## src/rtl/parking_pkg.sv

```systemverilog
// Shared definitions for the car-park entry controller: state codes and
// occupancy counter width helper.
package parking_pkg;

    localparam int unsigned STATE_W = 3;

    typedef enum logic [STATE_W-1:0] {
        S_IDLE       = 3'd0,
        S_WAIT_PASS  = 3'd1,
        S_WRONG_PASS = 3'd2,
        S_RIGHT_PASS = 3'd3,
        S_STOP       = 3'd4,
        S_FULL       = 3'd5,
        S_LOCKED     = 3'd6
    } state_e;

    // Bits needed to hold 0..cap inclusive.
    function automatic int unsigned occ_w(input int unsigned cap);
        return (cap < 1) ? 1 : $clog2(cap + 1);
    endfunction

endpackage

```

## src/rtl/parking_occ_counter.sv

```systemverilog
// Lot occupancy tracker: rising-edge detect on the exit sensor and a
// saturating up/down counter with a registered full flag.
module parking_occ_counter
    import parking_pkg::*;
#(
    parameter int unsigned CAPACITY = 8
) (
    input  logic                          clk_i,
    input  logic                          rst_ni,
    input  logic                          exit_sensor_i,
    input  logic                          entry_i,
    output logic [occ_w(CAPACITY)-1:0]    occupancy_o,
    output logic                          lot_full_o
);

    localparam int unsigned      OCC_W = occ_w(CAPACITY);
    localparam logic [OCC_W-1:0] CAP_V = OCC_W'(CAPACITY);

    logic             exit_q;
    logic             exit_rise;
    logic [OCC_W-1:0] occ_q, occ_d;
    logic             full_q;

    assign exit_rise = exit_sensor_i & ~exit_q;

    // Simultaneous entry and exit cancel; each direction saturates.
    always_comb begin
        occ_d = occ_q;
        if (entry_i && !exit_rise) begin
            if (occ_q != CAP_V) occ_d = occ_q + 1'b1;
        end else if (exit_rise && !entry_i) begin
            if (occ_q != '0) occ_d = occ_q - 1'b1;
        end
    end

    // Full flag follows the next count so it never lags occupancy.
    always_ff @(posedge clk_i or negedge rst_ni) begin
        if (!rst_ni) begin
            exit_q <= 1'b0;
            occ_q  <= '0;
            full_q <= 1'b0;
        end else begin
            exit_q <= exit_sensor_i;
            occ_q  <= occ_d;
            full_q <= (occ_d == CAP_V);
        end
    end

    assign occupancy_o = occ_q;
    assign lot_full_o  = full_q;

endmodule

```

## src/rtl/parking_lot_ctrl.sv

```systemverilog
// Multi-bay gated car-park entry controller: password FSM, entry timeout,
// blinking status LEDs and occupancy tracking.
// Optional feature: define PARK_LOCKOUT_EN to lock the gate for LOCK_CYC
// cycles after MAX_TRIES wrong passwords.
module parking_lot_ctrl
    import parking_pkg::*;
#(
    parameter int unsigned       PASS_W    = 4,
    parameter logic [PASS_W-1:0] PASSWORD  = PASS_W'('hA),
    parameter int unsigned       CAPACITY  = 8,
    parameter int unsigned       WAIT_CYC  = 16,
    parameter int unsigned       BLINK_CYC = 4,
    parameter int unsigned       MAX_TRIES = 3,
    parameter int unsigned       LOCK_CYC  = 32
) (
    input  logic                        clock_in,
    input  logic                        rst_in,
    input  logic                        front_sensor,
    input  logic                        back_sensor,
    input  logic                        exit_sensor,
    input  logic                        pass_valid,
    input  logic [PASS_W-1:0]           pass_in,
    output logic                        gate_open,
    output logic                        g_led,
    output logic                        r_led,
    output logic                        lot_full,
    output logic [occ_w(CAPACITY)-1:0]  occupancy,
    output logic [STATE_W-1:0]          state_o
);

    localparam int unsigned TMR_MAX = (WAIT_CYC > LOCK_CYC) ? WAIT_CYC : LOCK_CYC;
    localparam int unsigned TMR_W   = $clog2(TMR_MAX + 1);
    localparam int unsigned BLK_W   = $clog2(BLINK_CYC + 1);
    localparam int unsigned TRY_W   = $clog2(MAX_TRIES + 1);

    localparam logic [TMR_W-1:0] WAIT_LAST  = TMR_W'(WAIT_CYC - 1);
`ifdef PARK_LOCKOUT_EN
    localparam logic [TMR_W-1:0] LOCK_LAST  = TMR_W'(LOCK_CYC - 1);
`endif
    localparam logic [BLK_W-1:0] BLINK_LAST = BLK_W'(BLINK_CYC - 1);
    localparam logic [TRY_W-1:0] TRY_MAX    = TRY_W'(MAX_TRIES);

    state_e             state_q, state_d;
    logic [TMR_W-1:0]   tmr_q, tmr_d;
    logic [BLK_W-1:0]   blk_cnt_q, blk_cnt_d;
    logic               blink_q, blink_d;
    logic [TRY_W-1:0]   tries_q, tries_d, tries_inc;
    logic               gate_q, gate_d;
    logic               g_q, g_d;
    logic               r_q, r_d;
    logic               pass_ok, pass_bad;
    logic               entry;

    assign pass_ok   = pass_valid && (pass_in == PASSWORD);
    assign pass_bad  = pass_valid && (pass_in != PASSWORD);
    assign tries_inc = (tries_q == TRY_MAX) ? tries_q : tries_q + 1'b1;

    parking_occ_counter #(
        .CAPACITY (CAPACITY)
    ) u_occ (
        .clk_i         (clock_in),
        .rst_ni        (rst_in),
        .exit_sensor_i (exit_sensor),
        .entry_i       (entry),
        .occupancy_o   (occupancy),
        .lot_full_o    (lot_full)
    );

    // Next-state, tries bookkeeping and entry strobe.
    always_comb begin
        state_d = state_q;
        tries_d = tries_q;
        entry   = 1'b0;
        case (state_q)
            S_IDLE: begin
                if (front_sensor) state_d = lot_full ? S_FULL : S_WAIT_PASS;
            end
            S_FULL: begin
                if (!front_sensor)  state_d = S_IDLE;
                else if (!lot_full) state_d = S_WAIT_PASS;
            end
            S_WAIT_PASS: begin
                if (pass_ok) begin
                    state_d = S_RIGHT_PASS;
                end else if (pass_bad) begin
                    state_d = S_WRONG_PASS;
                    tries_d = tries_inc;
                end else if (tmr_q == WAIT_LAST) begin
                    state_d = S_IDLE;
                end
            end
            S_WRONG_PASS: begin
                if (pass_ok) begin
                    state_d = S_RIGHT_PASS;
                end else if (pass_bad) begin
                    tries_d = tries_inc;
`ifdef PARK_LOCKOUT_EN
                    if (tries_inc == TRY_MAX) state_d = S_LOCKED;
`endif
                end else if (!front_sensor) begin
                    state_d = S_IDLE;
                end
            end
            S_RIGHT_PASS: begin
                if (front_sensor && back_sensor) begin
                    state_d = S_STOP;
                end else if (back_sensor) begin
                    state_d = S_IDLE;
                    entry   = 1'b1;
                end
            end
            S_STOP: begin
                if (pass_ok) state_d = S_RIGHT_PASS;
            end
`ifdef PARK_LOCKOUT_EN
            S_LOCKED: begin
                if (tmr_q == LOCK_LAST) state_d = S_IDLE;
            end
`endif
            default: state_d = S_IDLE;
        endcase
        if (state_d == S_IDLE || state_d == S_RIGHT_PASS) tries_d = '0;
    end

    // One dwell timer serves both the entry timeout and the lockout period;
    // it only runs while staying in one of those two states.
    always_comb begin
        tmr_d = '0;
        if (state_d == state_q && (state_q == S_WAIT_PASS || state_q == S_LOCKED))
            tmr_d = tmr_q + 1'b1;
    end

    // Blink phase restarts high on every state change.
    always_comb begin
        if (state_d != state_q) begin
            blk_cnt_d = '0;
            blink_d   = 1'b1;
        end else if (blk_cnt_q == BLINK_LAST) begin
            blk_cnt_d = '0;
            blink_d   = ~blink_q;
        end else begin
            blk_cnt_d = blk_cnt_q + 1'b1;
            blink_d   = blink_q;
        end
    end

    // Output decode from the state being entered, so outputs line up with it.
    always_comb begin
        gate_d = 1'b0;
        g_d    = 1'b0;
        r_d    = 1'b0;
        case (state_d)
            S_WAIT_PASS, S_FULL:  r_d = 1'b1;
            S_WRONG_PASS, S_STOP: r_d = blink_d;
            S_RIGHT_PASS: begin
                gate_d = 1'b1;
                g_d    = blink_d;
            end
`ifdef PARK_LOCKOUT_EN
            S_LOCKED: begin
                r_d = 1'b1;
                g_d = blink_d;
            end
`endif
            default: ;
        endcase
    end

    // State, counters and registered outputs.
    always_ff @(posedge clock_in or negedge rst_in) begin
        if (!rst_in) begin
            state_q   <= S_IDLE;
            tmr_q     <= '0;
            blk_cnt_q <= '0;
            blink_q   <= 1'b0;
            tries_q   <= '0;
            gate_q    <= 1'b0;
            g_q       <= 1'b0;
            r_q       <= 1'b0;
        end else begin
            state_q   <= state_d;
            tmr_q     <= tmr_d;
            blk_cnt_q <= blk_cnt_d;
            blink_q   <= blink_d;
            tries_q   <= tries_d;
            gate_q    <= gate_d;
            g_q       <= g_d;
            r_q       <= r_d;
        end
    end

    assign gate_open = gate_q;
    assign g_led     = g_q;
    assign r_led     = r_q;
    assign state_o   = state_q;

endmodule
```

## config.mk

```make
export PLATFORM = asap7
export DESIGN_NAME = parking_lot_ctrl
export DESIGN_NICKNAME = d
export VERILOG_FILES = /design/src/rtl/parking_pkg.sv /design/src/rtl/parking_occ_counter.sv /design/src/rtl/parking_lot_ctrl.sv
export SDC_FILE = /design/constraint.sdc
export NUM_CORES = 1
export LEC_CHECK = 0
export ABC_CLOCK_PERIOD_IN_PS = 210
export BUFFER_PORTS_ARGS = -buffer_cell BUFx2_ASAP7_75t_R
export CAP_MARGIN = 5
export CORE_MARGIN = 0.75
export CORE_UTILIZATION = 40
export CORNER = BC
export CTS_BUF_LIST = BUFx8_ASAP7_75t_R
export DETAILED_ROUTE_END_ITERATION = 8
export SKIP_CTS_REPAIR_TIMING = 1
export SYNTH_ARGS = -nofsm -noshare
export SYNTH_HDL_FRONTEND = slang
export SYNTH_SLANG_ARGS = --single-unit
```

## constraint.sdc

```tcl
# times in ps, capacitances in fF
create_clock -name clock_in -period 210 [get_ports clock_in]
set_input_delay 21 -clock clock_in [delete_from_list [all_inputs] [get_ports clock_in]]
set_output_delay 21 -clock clock_in [all_outputs]
set_load 10 [all_outputs]
```

### Word level (Yosys, flattened, before mapping)

Cells that the tools add are included.

| storage, ports and cells | value |
|---|---|
| latch bits | 0 |
| memory bits (writable) | 0 |
| memories | 0 |
| memory bits (read-only) | 0 |
| register bits after elaboration | 22 |

| operators by class | value |
|---|---|
| equality and inequality tests | 19 |
| shift-type cells | 0 |
| add/sub/neg operators | 4 |
| reductions and logical operators | 13 |
| multipliers | 0 |
| bitwise logic cells | 3 |
| div/mod/pow operators | 0 |
| $lt $le $gt $ge | 0 |
| multiplexer cells | 29 |

Operator list:

| operator | count |
|---|---|
| $mux 3 | 15 |
| $pmux 3 s6 | 1 |
| $mux 4 | 4 |
| $eq 3x2->1 const B | 5 |
| $eq 3x3->1 const B | 5 |
| $eq 4x4->1 const B | 2 |
| $ne 4x4->1 const B | 2 |
| $mux 1 | 7 |
| $add 6x1->6 const B | 1 |
| $eq 3x1->1 const B | 2 |
| $eq 6x4->1 const B | 1 |
| $logic_and 1x1->1 | 6 |
| $mux 6 | 1 |
| $add 4x1->4 const B | 1 |
| $reduce_bool 4->1 | 1 |
| $reduce_or 2->1 | 2 |
| $sub 4x1->4 const B | 1 |
| $add 3x1->3 const B | 1 |
| $eq 3x3->1 | 1 |
| $logic_not 3->1 | 1 |
| $ne 3x3->1 | 1 |
| $logic_not 1->1 | 2 |
| $not 1->1 | 2 |
| $pmux 1 s2 | 1 |
| 2 further kinds | 2 |

### Depth between registers and ports, before layout

Gate-level depths: netlist of run 1.

| logic depth | value |
|---|---|
| depth in word-level cells | 8 |
| gate-level depth with buffers | 8 |
| depth with buffers taken out | 7 |

### By module

From an unflattened synthesis of run 1, not the netlist that was laid out.

| second synthesis, totals | value |
|---|---|
| cells, all modules | 144 |
| area total of the unflattened synthesis | 20.704 sq um |

By module, submodules not included:

| module | seq. area each (sq um) | area an instance (sq um) | cells each | times used |
|---|---|---|---|---|
| parking_lot_ctrl | 6.065 | 14.405 | 97 | 1 |
| parking_occ_counter | 2.274 | 6.299 | 47 | 1 |

### Least setup slack after synthesis of run 1

No wires, ideal clock.

| timing path | value |
|---|---|
| path kind | reg-to-reg |
| start | reg state_q[2], in the netlist state_o[2] |
| end | reg u_occ.full_q, in the netlist u_occ.lot_full_o |
| path buffers | 1 |
| data arrival time | 226.5 ps |
| library setup time | 14.9 ps |
| cell stages (with the launch flop) | 8 |
| data required time | 195.1 ps |
| clock period less this slack | 241.4 ps |
| setup slack | -31.4 ps |
| path through | DFFASRHQNx1 INVx1 OR5x1 BUFx3 OR4x1 OA211x2 AOI21x1 AND4x1 |

| on the way | value |
|---|---|
| cells in the longest elaborated chain, start to end | 7 |
| elaborated cells on any way between the ends | 8 |

RTL lines:

| item | line | source |
|---|---|---|
| start, declared | parking_lot_ctrl.sv:43 | `state_e state_q, state_d;` |
| start signal, assigned | parking_lot_ctrl.sv:181 | `state_q <= state_d;` |
| $eq 3x2->1 * | parking_lot_ctrl.sv:74 | `case (state_q)` |
| $mux 1 * | parking_lot_ctrl.sv:74 |  |
| $logic_not 1->1 | parking_occ_counter.sv:31 | `end else if (exit_rise && !entry_i) begin` |
| $logic_and 1x1->1 | parking_occ_counter.sv:31 |  |
| $mux 4 | parking_occ_counter.sv:31 |  |
| $mux 4 * | parking_occ_counter.sv:29 | `if (entry_i && !exit_rise) begin` |
| $eq 4x4->1 * | parking_occ_counter.sv:45 | `full_q <= (occ_d == CAP_V);` |
| end signal, assigned | parking_occ_counter.sv:45 |  |
| end, declared | parking_occ_counter.sv:22 | `logic full_q;` |

Every way passes the cells marked *; elsewhere a longest branch is shown, timed or not.

### Final worst setup path of run 1

| timing path | value |
|---|---|
| start | reg state_q[0], in the netlist state_o[0] |
| end | reg r_q, in the netlist r_led |

| on the way | value |
|---|---|
| cells in the longest elaborated chain, start to end | 7 |
| elaborated cells on any way between the ends | 28 |

RTL lines:

| item | line | source |
|---|---|---|
| $mux 3, on equally long branches | parking_lot_ctrl.sv:100, parking_lot_ctrl.sv:88 |  |
| $mux 3, on equally long branches | parking_lot_ctrl.sv:95, parking_lot_ctrl.sv:85 |  |
| $mux 3, on equally long branches | parking_lot_ctrl.sv:93, parking_lot_ctrl.sv:83 |  |
| $pmux 3 s6 | parking_lot_ctrl.sv:74 |  |
| $ne 3x3->1 (tied with other cells) | parking_lot_ctrl.sv:135 | `if (state_d != state_q) begin` |
| $mux 1 or $reduce_or 2->1 (tied branches) | parking_lot_ctrl.sv:135, parking_lot_ctrl.sv:152 |  |
| $pmux 1 s2 * | parking_lot_ctrl.sv:152 | `case (state_d)` |
| via r_d | parking_lot_ctrl.sv:50 | `logic r_q, r_d;` |
| end signal, assigned | parking_lot_ctrl.sv:188 | `r_q <= r_d;` |
| end, declared | parking_lot_ctrl.sv:50 |  |

Mark *: on every way through the listed nets, which the timed path passes. The rest lies on a longest branch.

==> metrics.cfg, run 1 <==
[outcome]
outcome = finished, final reports clean

[floorplan]
die_y_um = 8.72
ios = 21
die_area_um2 = 76.1
rows = 26
die_w_um = 8.72
core_um2 = 50.4
start_util_pct = 41.4

[routing]
drtPass1Iterations = 2
drc = 0
vias_per_cell = 5.94
dr.first_iter.drc_count = 19
avgRoutedWirePerCell_um = 1.48
num_vias = 1544
ant_nets = 0
wirelength_um = 384

[cts]
h-tree-depth = 1
cts.sink_count = 22
root_buffer = BUFx8
cts_buffer_depth = 2
numCtsBuffers = 3
clk_latency_ps = 34
path_clk_slew_ps = 12
cts_tree = done

[critical_path]
reg2regPathDepth = 7
crit_family = compound AO/OA/AOI/OAI gates
critPathLaunchType = flip-flop
cpMaxStageDelayCell = DFFASRHQNx1
r2r-start = state_o[0]
r2r-end = r_led
cp.required_ps = 231
slowest_delay_ps = 52
worst-path-buf-inv = 2
crit_fanout = 4
cp.arrival_ps = 231
reg2reg_slack_ps = 0.6
end_kind = flip-flop
crit_chain = BUFx3 > INVx1 > AND4x1 > OA31x2 > AO211x2 > OA31x2 > AO211x2
worst-setup-path-type = flip-flop to flip-flop

[sta]
finalSetupViolations = 0
slew_headroom_pct = 77.2
rsz0062_at_grt = yes
min_period_ps = 209
finalSetupTns_ps = 0
final_max_slew_viol_count = 0
fin_skew_ps = 1.39
hold_viol = 0
fin_crit_sh_pct = 99.7
worst_pin_slew_ps = 73.0
max_freq_mhz = 4780

[yosys]
synth-seq-cells = 22
synth_cell_types = 32
synth_top_area_share_pct = 40.0
synth_seq_area_share_pct = 40.0
avgSynthCellArea_um2 = 0.140
yosysWarnings = 1
synth_top_area_cell = DFFASRHQNx1
synthCells = 149
synth.area.top_cells = DFFASRHQNx1 40%, AND2x2 5.0%, NAND2x1 5.0%, AND3x1 4.6%, INVx1 3.8%
synth_area_um2 = 20.9
synth_ff_type = DFFASRHQNx1
async_reset_ff_share_pct = 100

[cells_and_area]
nNetsFinal = 220
mostFrequentLayoutCell = BUFx2
fill_cells = 273
fin_cells = 260
final_cell_mix = 23 x BUFx2, 22 x DFFASRHQNx1, 22 x TIEHIx1, 18 x BUFx3, 17 x INVx1
antenna_cells = 0
multiInputGateArea_um2 = 11.2
drive_gt1_share_pct = 39.9
layout-area-overhead-vs-synth_pct = 27.7
seq_area_um2 = 8.34

[power]
ir_drop_mv = 5.36
design_power_total_uw = 839
powerDensity_nw_per_um2 = 31500
leakage_nw = 14.2

[place]
placed_cells = 251
port_buffers = 20
dp_hpwl_um = 315
place_congestion = 0.540

[global_route]
grt_pass1_wl_um = 644
track_usage_pct = 6.53
grt_max_degree = 23
grt_overflow = 0
grt_pass1_vias = 1496

[run]
drv_cap = 0

[min_path]
hold_class = input pin to async pin

[worst register-to-register path, delay by kind of cell, from the launching register on]
| family | cells | stage delay [ps] |
|---|---|---|
| simple gates | 1 | 27 |
| buf+inv | 2 | 31 |
| flops | 1 | 52 |
| compound gates | 4 | 86 |
[report_power, final]
part	total, mW	internal [mW]	switching, mW
Sequential	0.207	0.171	0.0358
Clock	0.113	0.0650	0.0483
Combinational	0.519	0.227	0.292
[synthesized netlist by cell type (2+ instances only)]
cell / number
NOR3x1: 2
NOR2x1: 8
AO22x1: 2
NAND2x1: 12
AND2x2: 12
OR2x2: 6
BUFx3: 2
AOI21x1: 3
OA31x2: 2
AND3x1: 11
AO21x1: 4
AO211x2: 3
BUFx2: 3
OAI21x1: 5
OA21x2: 2
DFFASRHQNx1: 22
AO221x1: 3
OR3x1: 5
INVx1: 18
OR4x1: 3
OR5x1: 2
XOR2x2: 4
AND4x1: 2
OA211x2: 5
[worst max-delay path by stage]
stage                       end  depth (start not counted)        from  slack [ps]
6_report                  r_led                          7  state_o[0]         0.6
5_1_grt                   r_led                          6  state_o[2]          -4
4_1_cts                   r_led                          7  state_o[2]          -5
3_5_place_dp              r_led                          7  state_o[2]          -3
3_3_place_gp              r_led                          6  state_o[2]          -2
2_1_floorplan  u_occ.lot_full_o                          7  state_o[2]         -14
[cells by family (layout without fill, tap and decap cells)]
group	count (synthesis)	count (layout)	synth area share, %
simple gates	64	64	28.2
compound gates	31	31	20.3
buf+inv	25	63	6.64
flops	22	22	40.0
xor+xnor	6	6	4.68
other cells	1	22	0.210
[state kept, by name, indices dropped and copies added, names as in the netlist, 3 cells and up]
register and count:
tmr_q 6, u_occ.occupancy_o 4, blk_cnt_q 3, state_o 3
[through the flow]
| step | hold slack (ps) | util (%) | cell area, um2 | worst slack, ps |
|---|---|---|---|---|
| 2_1_floorplan | 4.10 | - | 21.8 | -13.9 |
| 3_3_place_gp | 23.1 | 50.7 | 25.6 | -1.69 |
| 3_5_place_dp | 23.1 | 50.7 | 25.6 | -3.24 |
| 4_1_cts | -14.0 | 51.7 | 26.1 | -4.80 |
| 5_1_grt | 9.02 | 52.8 | 26.6 | -4.28 |
| 6_report | 6.85 | 52.8 | 26.6 | 0.580 |
[cell type report]
class	count	area share (%)
well taps	52	5.69
tie cells	22	3.61
repair buffers	41	12.2
multi-input cells	101	41.9
inverters	19	3.28
clock buffers	3	1.97
flip-flops and latches	22	31.3
[routing by layer]
metal	wire (um)	GRT usage, %
M7	0	0
M6	0	0
M2	155	14.5
M5	10	1.97
M3	191	13.4
M4	26	1.77
No activity file was read; power rests on OpenSTA's default activity.
==> run 2: changes to the inputs <==
PLACE_DENSITY_LB_ADDON = 0.1   (was unset)
==> run 2 against run 1 <==
Net effect:
- register-to-register slack hardly changed
- hold slack worse by 0.11 ps
- core utilization is 1.2 points higher
- worst setup slack better by 0.70 ps
- final area rose by 2.4%
==> metrics.cfg, run 2 (synthesis gave the netlist of run 1 again) <==
[critical_path]
end_kind = flip-flop
critPathLaunchType = flip-flop
cp.required_ps = 232  ; about the same
crit_chain = BUFx3 > AND2x4 > OA211x2 > NOR2x1 > OA211x2 > OA31x2 > AO211x2
crit_top_cell = OA211x2
cpMaxStageDelayCell = DFFASRHQNx1
slowest_delay_ps = 58  ; +6 ps
r2r-start = state_o[2]
crit_fanout = 5  ; +1
worst-setup-path-type = flip-flop to flip-flop
reg2reg_slack_ps = 1  ; about the same
cp.arrival_ps = 231  ; about the same
r2r-end = r_led
reg2regPathDepth = 7  ; unchanged

[routing]
dr.first_iter.drc_count = 22  ; +3
drc = 0  ; unchanged
drtPass1Iterations = 3  ; +1
ant_nets = 0  ; unchanged
avgRoutedWirePerCell_um = 1.44  ; -2.5%
num_vias = 1550  ; +0.39%
wirelength_um = 383  ; -0.26%
vias_per_cell = 5.83  ; -1.9%

[cts]
h-tree-depth = 1  ; unchanged
path_clk_slew_ps = 13  ; about the same
cts.sink_count = 22  ; unchanged
root_buffer = BUFx8
cts_tree = done
clk_latency_ps = 35  ; about the same
numCtsBuffers = 3  ; unchanged
cts_buffer_depth = 2  ; unchanged

[sta]
max_freq_mhz = 4790  ; +0.33%
hold_viol = 0  ; unchanged
fin_skew_ps = 1.75  ; +0.368 ps
min_period_ps = 209  ; -0.699 ps
worst_pin_slew_ps = 71.3  ; -1.74 ps
slew_headroom_pct = 77.7  ; +0.54 points
finalSetupViolations = 0  ; unchanged
final_max_slew_viol_count = 0  ; unchanged
fin_crit_sh_pct = 99.4  ; -0.33 points
rsz0062_at_grt = yes

[place]
place_congestion = 0.505  ; -6.4%
dp_hpwl_um = 310  ; -1.7%
port_buffers = 20  ; unchanged
placed_cells = 254  ; +1.2%

[floorplan]
die_area_um2 = 76.1  ; unchanged
rows = 26  ; unchanged
die_y_um = 8.72  ; unchanged
core_um2 = 50.4  ; unchanged
die_w_um = 8.72  ; unchanged
ios = 21  ; unchanged
start_util_pct = 41.4  ; unchanged

[cells_and_area]
mostFrequentLayoutCell = BUFx2
layout-area-overhead-vs-synth_pct = 30.7
fin_cells = 266  ; +2.3%
regMostFlops = tmr_q
nNetsFinal = 225  ; +2.3%
antenna_cells = 0  ; unchanged
largest_register_ffs = 6  ; unchanged
final_cell_mix = 23 x BUFx2, 22 x DFFASRHQNx1, 22 x TIEHIx1, 21 x BUFx3, 16 x INVx1
drive_gt1_share_pct = 41.6  ; +1.7 points

[global_route]
track_usage_pct = 6.59  ; +0.063 points
grt_pass1_vias = 1522  ; +1.7%
grt_pass1_wl_um = 646  ; +0.31%
grt_overflow = 0  ; unchanged
grt_max_degree = 23  ; unchanged

[outcome]
outcome = finished, final reports clean

[power]
design_power_total_uw = 873  ; +4.1%
ir_drop_mv = 5.12  ; -4.5%
leakage_nw = 14.7  ; +3.9%
powerDensity_nw_per_um2 = 32000  ; +1.7%

[run]
drv_cap = 0  ; unchanged

[min_path]
hold_class = input pin to async pin

## run 2: how the worst max path moves through the flow
| stage | from | endpoint |
|---|---|---|
| 2_1_floorplan | state_o[2] | u_occ.lot_full_o |
| 3_3_place_gp | state_o[2] | r_led |
| 3_5_place_dp | state_o[2] | r_led |
| 4_1_cts | state_o[2] | r_led |
| 5_1_grt | state_o[2] | r_led |
| 6_report | state_o[2] | r_led |
## run 2: final cells by class
cell class / count / area (um2)
inverter: 19 / 0.889
fill: 273 / 23.2
sequential: 22 / 8.34
tap: 52 / 1.52
tie: 22 / 0.962
clock buffer: 3 / 0.525
multi-input combinational: 101 / 11.2
clock inverter: 1 / 0.0729
timing repair buffer: 46 / 3.81
## run 2: critical path, delay by kind of cell, from the launching register on
family,cells,cell delay (ps)
AND/OR/NAND/NOR,2,23
AO/OA/AOI/OAI,4,92
buffers and inverters,1,23
flip-flops,1,58
## run 2: where the power goes
group | switching, mW | internal [mW] | total, mW
Clock | 0.0527 | 0.0674 | 0.120
Combinational | 0.297 | 0.248 | 0.544
Sequential | 0.0382 | 0.171 | 0.209
## run 2: layer usage
layer	GRT usage, %	up-vias	wire [um]
M6	0	0	0
M7	0	-	0
M3	13.9	72	198
M1	-	614	-
M5	2.48	0	14
M4	1.50	18	28
M2	14.0	846	141
## run 2: per-stage QoR
step	utilization (%)	hold slack [ps]	cell area (um2)	TNS [ps]	setup WS (ps)
2_1_floorplan	-	4.10	21.8	-47.9	-13.9
3_3_place_gp	51.3	23.1	25.9	-1.14	-1.14
3_5_place_dp	51.3	23.3	25.9	-5.71	-2.81
4_1_cts	52.5	-14.4	26.5	-12.9	-4.43
5_1_grt	54.1	7.66	27.3	-12.2	-3.86
6_report	54.1	6.74	27.3	0	1.28
==> run 3: changes to the inputs <==
--- a/config.mk
+++ b/config.mk
@@ -9,6 +9,8 @@
 export BUFFER_PORTS_ARGS = -buffer_cell BUFx2_ASAP7_75t_R
 export CAP_MARGIN = 5
+export CELL_PAD_IN_SITES_DETAIL_PLACEMENT = 1
+export CELL_PAD_IN_SITES_GLOBAL_PLACEMENT = 2
 export CORE_MARGIN = 0.75
-export CORE_UTILIZATION = 40
+export CORE_UTILIZATION = 36
 export CORNER = BC
 export CTS_BUF_LIST = BUFx8_ASAP7_75t_R
==> constraint.sdc (replaced) <==
# times in ps, capacitances in fF
create_clock -name clock_in -period 210 [get_ports clock_in]
set_input_delay 42 -clock clock_in [delete_from_list [all_inputs] [get_ports clock_in]]
set_output_delay 42 -clock clock_in [all_outputs]
set_load 10 [all_outputs]
==> run 3 against run 2 <==
Net effect:
- the flow now finishes with violations (negative setup slack)
- maximum frequency down 2.3%
- die area up 9.1%
- final area down 0.75%
- routed wire length up 14%
- total power down 1.2%
- first-iteration DRC count rose to 2.6 times the previous value
- clock-buffer cell count unchanged
- sequential power down 2%
- register-to-register slack worse by 5 ps
- largest cell class unchanged
==> metrics.cfg, run 3 (synthesis gave the netlist of run 1 again) <==
[power]
internal_power_uw = 473  ; -2.7%
ir_drop_mv = 5.34  ; +4.4%
p_switching_uw = 390  ; +0.76%
powerDensity_nw_per_um2 = 31900  ; -0.44%
p_sw_share_pct = 45.2  ; +0.87 points
pwr-share-comb_pct = 62.2  ; about the same
clkPwrFrac_pct = 14.1  ; +0.4 points
p_seq_share_pct = 23.7  ; -0.2 points
leakage_nw = 14.4  ; -1.9%

[cts]
path_clk_slew_ps = 14  ; about the same
clk_latency_ps = 35  ; about the same
h-tree-depth = 1  ; unchanged
cts.sink_count = 22  ; unchanged
cts_tree = done
cts_buffer_depth = 2  ; unchanged
numCtsBuffers = 3  ; unchanged
root_buffer = BUFx8

[critical_path]
r2r-start = state_o[0]
end_kind = flip-flop
crit_chain = BUFx6f > OR5x1 > OR4x1 > OA211x2 > AOI21x1 > AND4x1
r2r-end = u_occ.lot_full_o
worst-setup-path-type = flip-flop to flip-flop
crit_fanout = 10  ; +5
cp.arrival_ps = 235  ; +4 ps
cp.required_ps = 231  ; about the same
reg2reg_slack_ps = -4  ; -5 ps
critPathLaunchType = flip-flop
reg2regPathDepth = 6  ; -1
slowest_delay_ps = 47  ; -11 ps
cpMaxStageDelayCell = DFFASRHQNx1

[routing]
drtPass1Iterations = 4  ; +1
dr.first_iter.drc_count = 57  ; +160%
wirelength_um = 435  ; +14%
drc = 0  ; unchanged
avgRoutedWirePerCell_um = 1.64  ; +14%
vias_per_cell = 6.05  ; +3.8%
ant_nets = 0  ; unchanged
num_vias = 1609  ; +3.8%

[min_path]
hold_path_depth = 1
hold-path-endpoint = u_occ.exit_q
hold_class = input pin to flip-flop
min_from = exit_sensor

[floorplan]
ios = 21  ; unchanged
die_y_um = 9.11  ; +4.5%
die_w_um = 9.11  ; +4.5%
die_area_um2 = 83.0  ; +9.1%
core_um2 = 55.1  ; +9.3%
rows = 27  ; +3.8%
start_util_pct = 37.9  ; -3.5 points

[cells_and_area]
regMostFlops = tmr_q
fin_cells = 266  ; unchanged
fin_util_pct = 49.1  ; -5.0 points
antenna_cells = 0  ; unchanged
drive_gt1_share_pct = 40.6  ; -1.0 points
fill_cells = 395  ; +45%
layout-area-overhead-vs-synth_pct = 29.7
mostFrequentLayoutCell = BUFx3
nNetsFinal = 223  ; -0.89%
largest_register_ffs = 6  ; unchanged
final_cell_mix = 23 x BUFx3, 22 x DFFASRHQNx1, 22 x TIEHIx1, 20 x BUFx2, 17 x INVx1

[sta]
min_period_ps = 214  ; +4.89 ps
rsz0062_at_grt = yes
slew_headroom_pct = 77.1  ; -0.59 points
fin_skew_ps = 1.61  ; -0.147 ps
max_freq_mhz = 4680  ; -2.3%
hold_viol = 0  ; unchanged
finalSetupViolations = 2  ; +2
final_max_slew_viol_count = 0  ; unchanged
worst_pin_slew_ps = 73.1  ; +1.88 ps
fin_ws_ps = -3.61  ; -4.89 ps
fin_crit_sh_pct = 102  ; +2.3 points

[place]
placed_cells = 261  ; +2.8%
port_buffers = 20  ; unchanged
place_congestion = 0.551  ; +9.0%
dp_hpwl_um = 360  ; +16%

[global_route]
grt_overflow = 0  ; unchanged
grt_pass1_vias = 1566  ; +2.9%
track_usage_pct = 6.92  ; +0.33 points
grt_max_degree = 23  ; unchanged
grt_pass1_wl_um = 717  ; +11%

[run]
drv_cap = 0  ; unchanged

[outcome]
violations = negative setup slack
outcome = finished, violations left

[run 3: layer usage]
metal / vias to the layer above / track usage (%) / wire, um
M7: - / 0 / 0
M6: 0 / 0 / 0
M5: 0 / 1.78 / 12
M4: 16 / 1.39 / 20
M3: 50 / 15.5 / 228
M2: 933 / 14.5 / 174
M1: 610 / - / -
[run 3: how the worst max path moves through the flow]
stage                           from               end  slack [ps]  cells after the start
after global routing      state_o[2]  u_occ.lot_full_o          -8                      8
after global placement    state_o[0]  u_occ.lot_full_o          -3                      7
after CTS                 state_o[0]  u_occ.lot_full_o         -10                      7
final                     state_o[0]  u_occ.lot_full_o          -4                      6
after floorplan           state_o[2]  u_occ.lot_full_o         -14                      7
after detailed placement  state_o[0]  u_occ.lot_full_o          -7                      7
[run 3: layout make-up]
| type | instances | area (um2) | share of cell area, % |
|---|---|---|---|
| inverters | 19 | 0.875 | 3.23 |
| repair buffers | 44 | 3.62 | 13.4 |
| multi-input cells | 101 | 11.1 | 41.0 |
| clock inverters | 1 | 0.0729 | 0.269 |
| tie cells | 22 | 0.962 | 3.56 |
| well taps | 54 | 1.57 | 5.82 |
| flip-flops and latches | 22 | 8.34 | 30.8 |
| clock buffers | 3 | 0.525 | 1.94 |
[run 3: worst max-delay path: cells and delay by family (launching register included)]
family,cells,cell delay (ps)
buf+inv,1,20
flops,1,47
simple gates,3,91
compound gates,2,40
[run 3: power groups by stage]
stage | combinational [mW] | sequential (mW) | clock [mW]
after floorplan | 0.409 | 0.205 | 0
after global placement | 0.529 | 0.206 | 0
after detailed placement | 0.533 | 0.207 | 0
after CTS | 0.534 | 0.204 | 0.124
after global routing | 0.560 | 0.207 | 0.128
final | 0.537 | 0.204 | 0.122
[run 3: metrics by stage]
step	setup slack [ps]	TNS, ps	hold WS (ps)	power, mW	cell area (um2)
6_report	-3.61	-6.92	6.67	0.863	27.1
5_1_grt	-8.19	-29.4	4.46	0.895	27.1
4_1_cts	-9.70	-18.9	6.42	0.862	26.9
3_5_place_dp	-7.38	-10.8	44.3	0.740	26.3
3_3_place_gp	-3.47	-5.70	44.2	0.735	26.3
2_1_floorplan	-13.9	-47.9	25.1	0.614	21.8
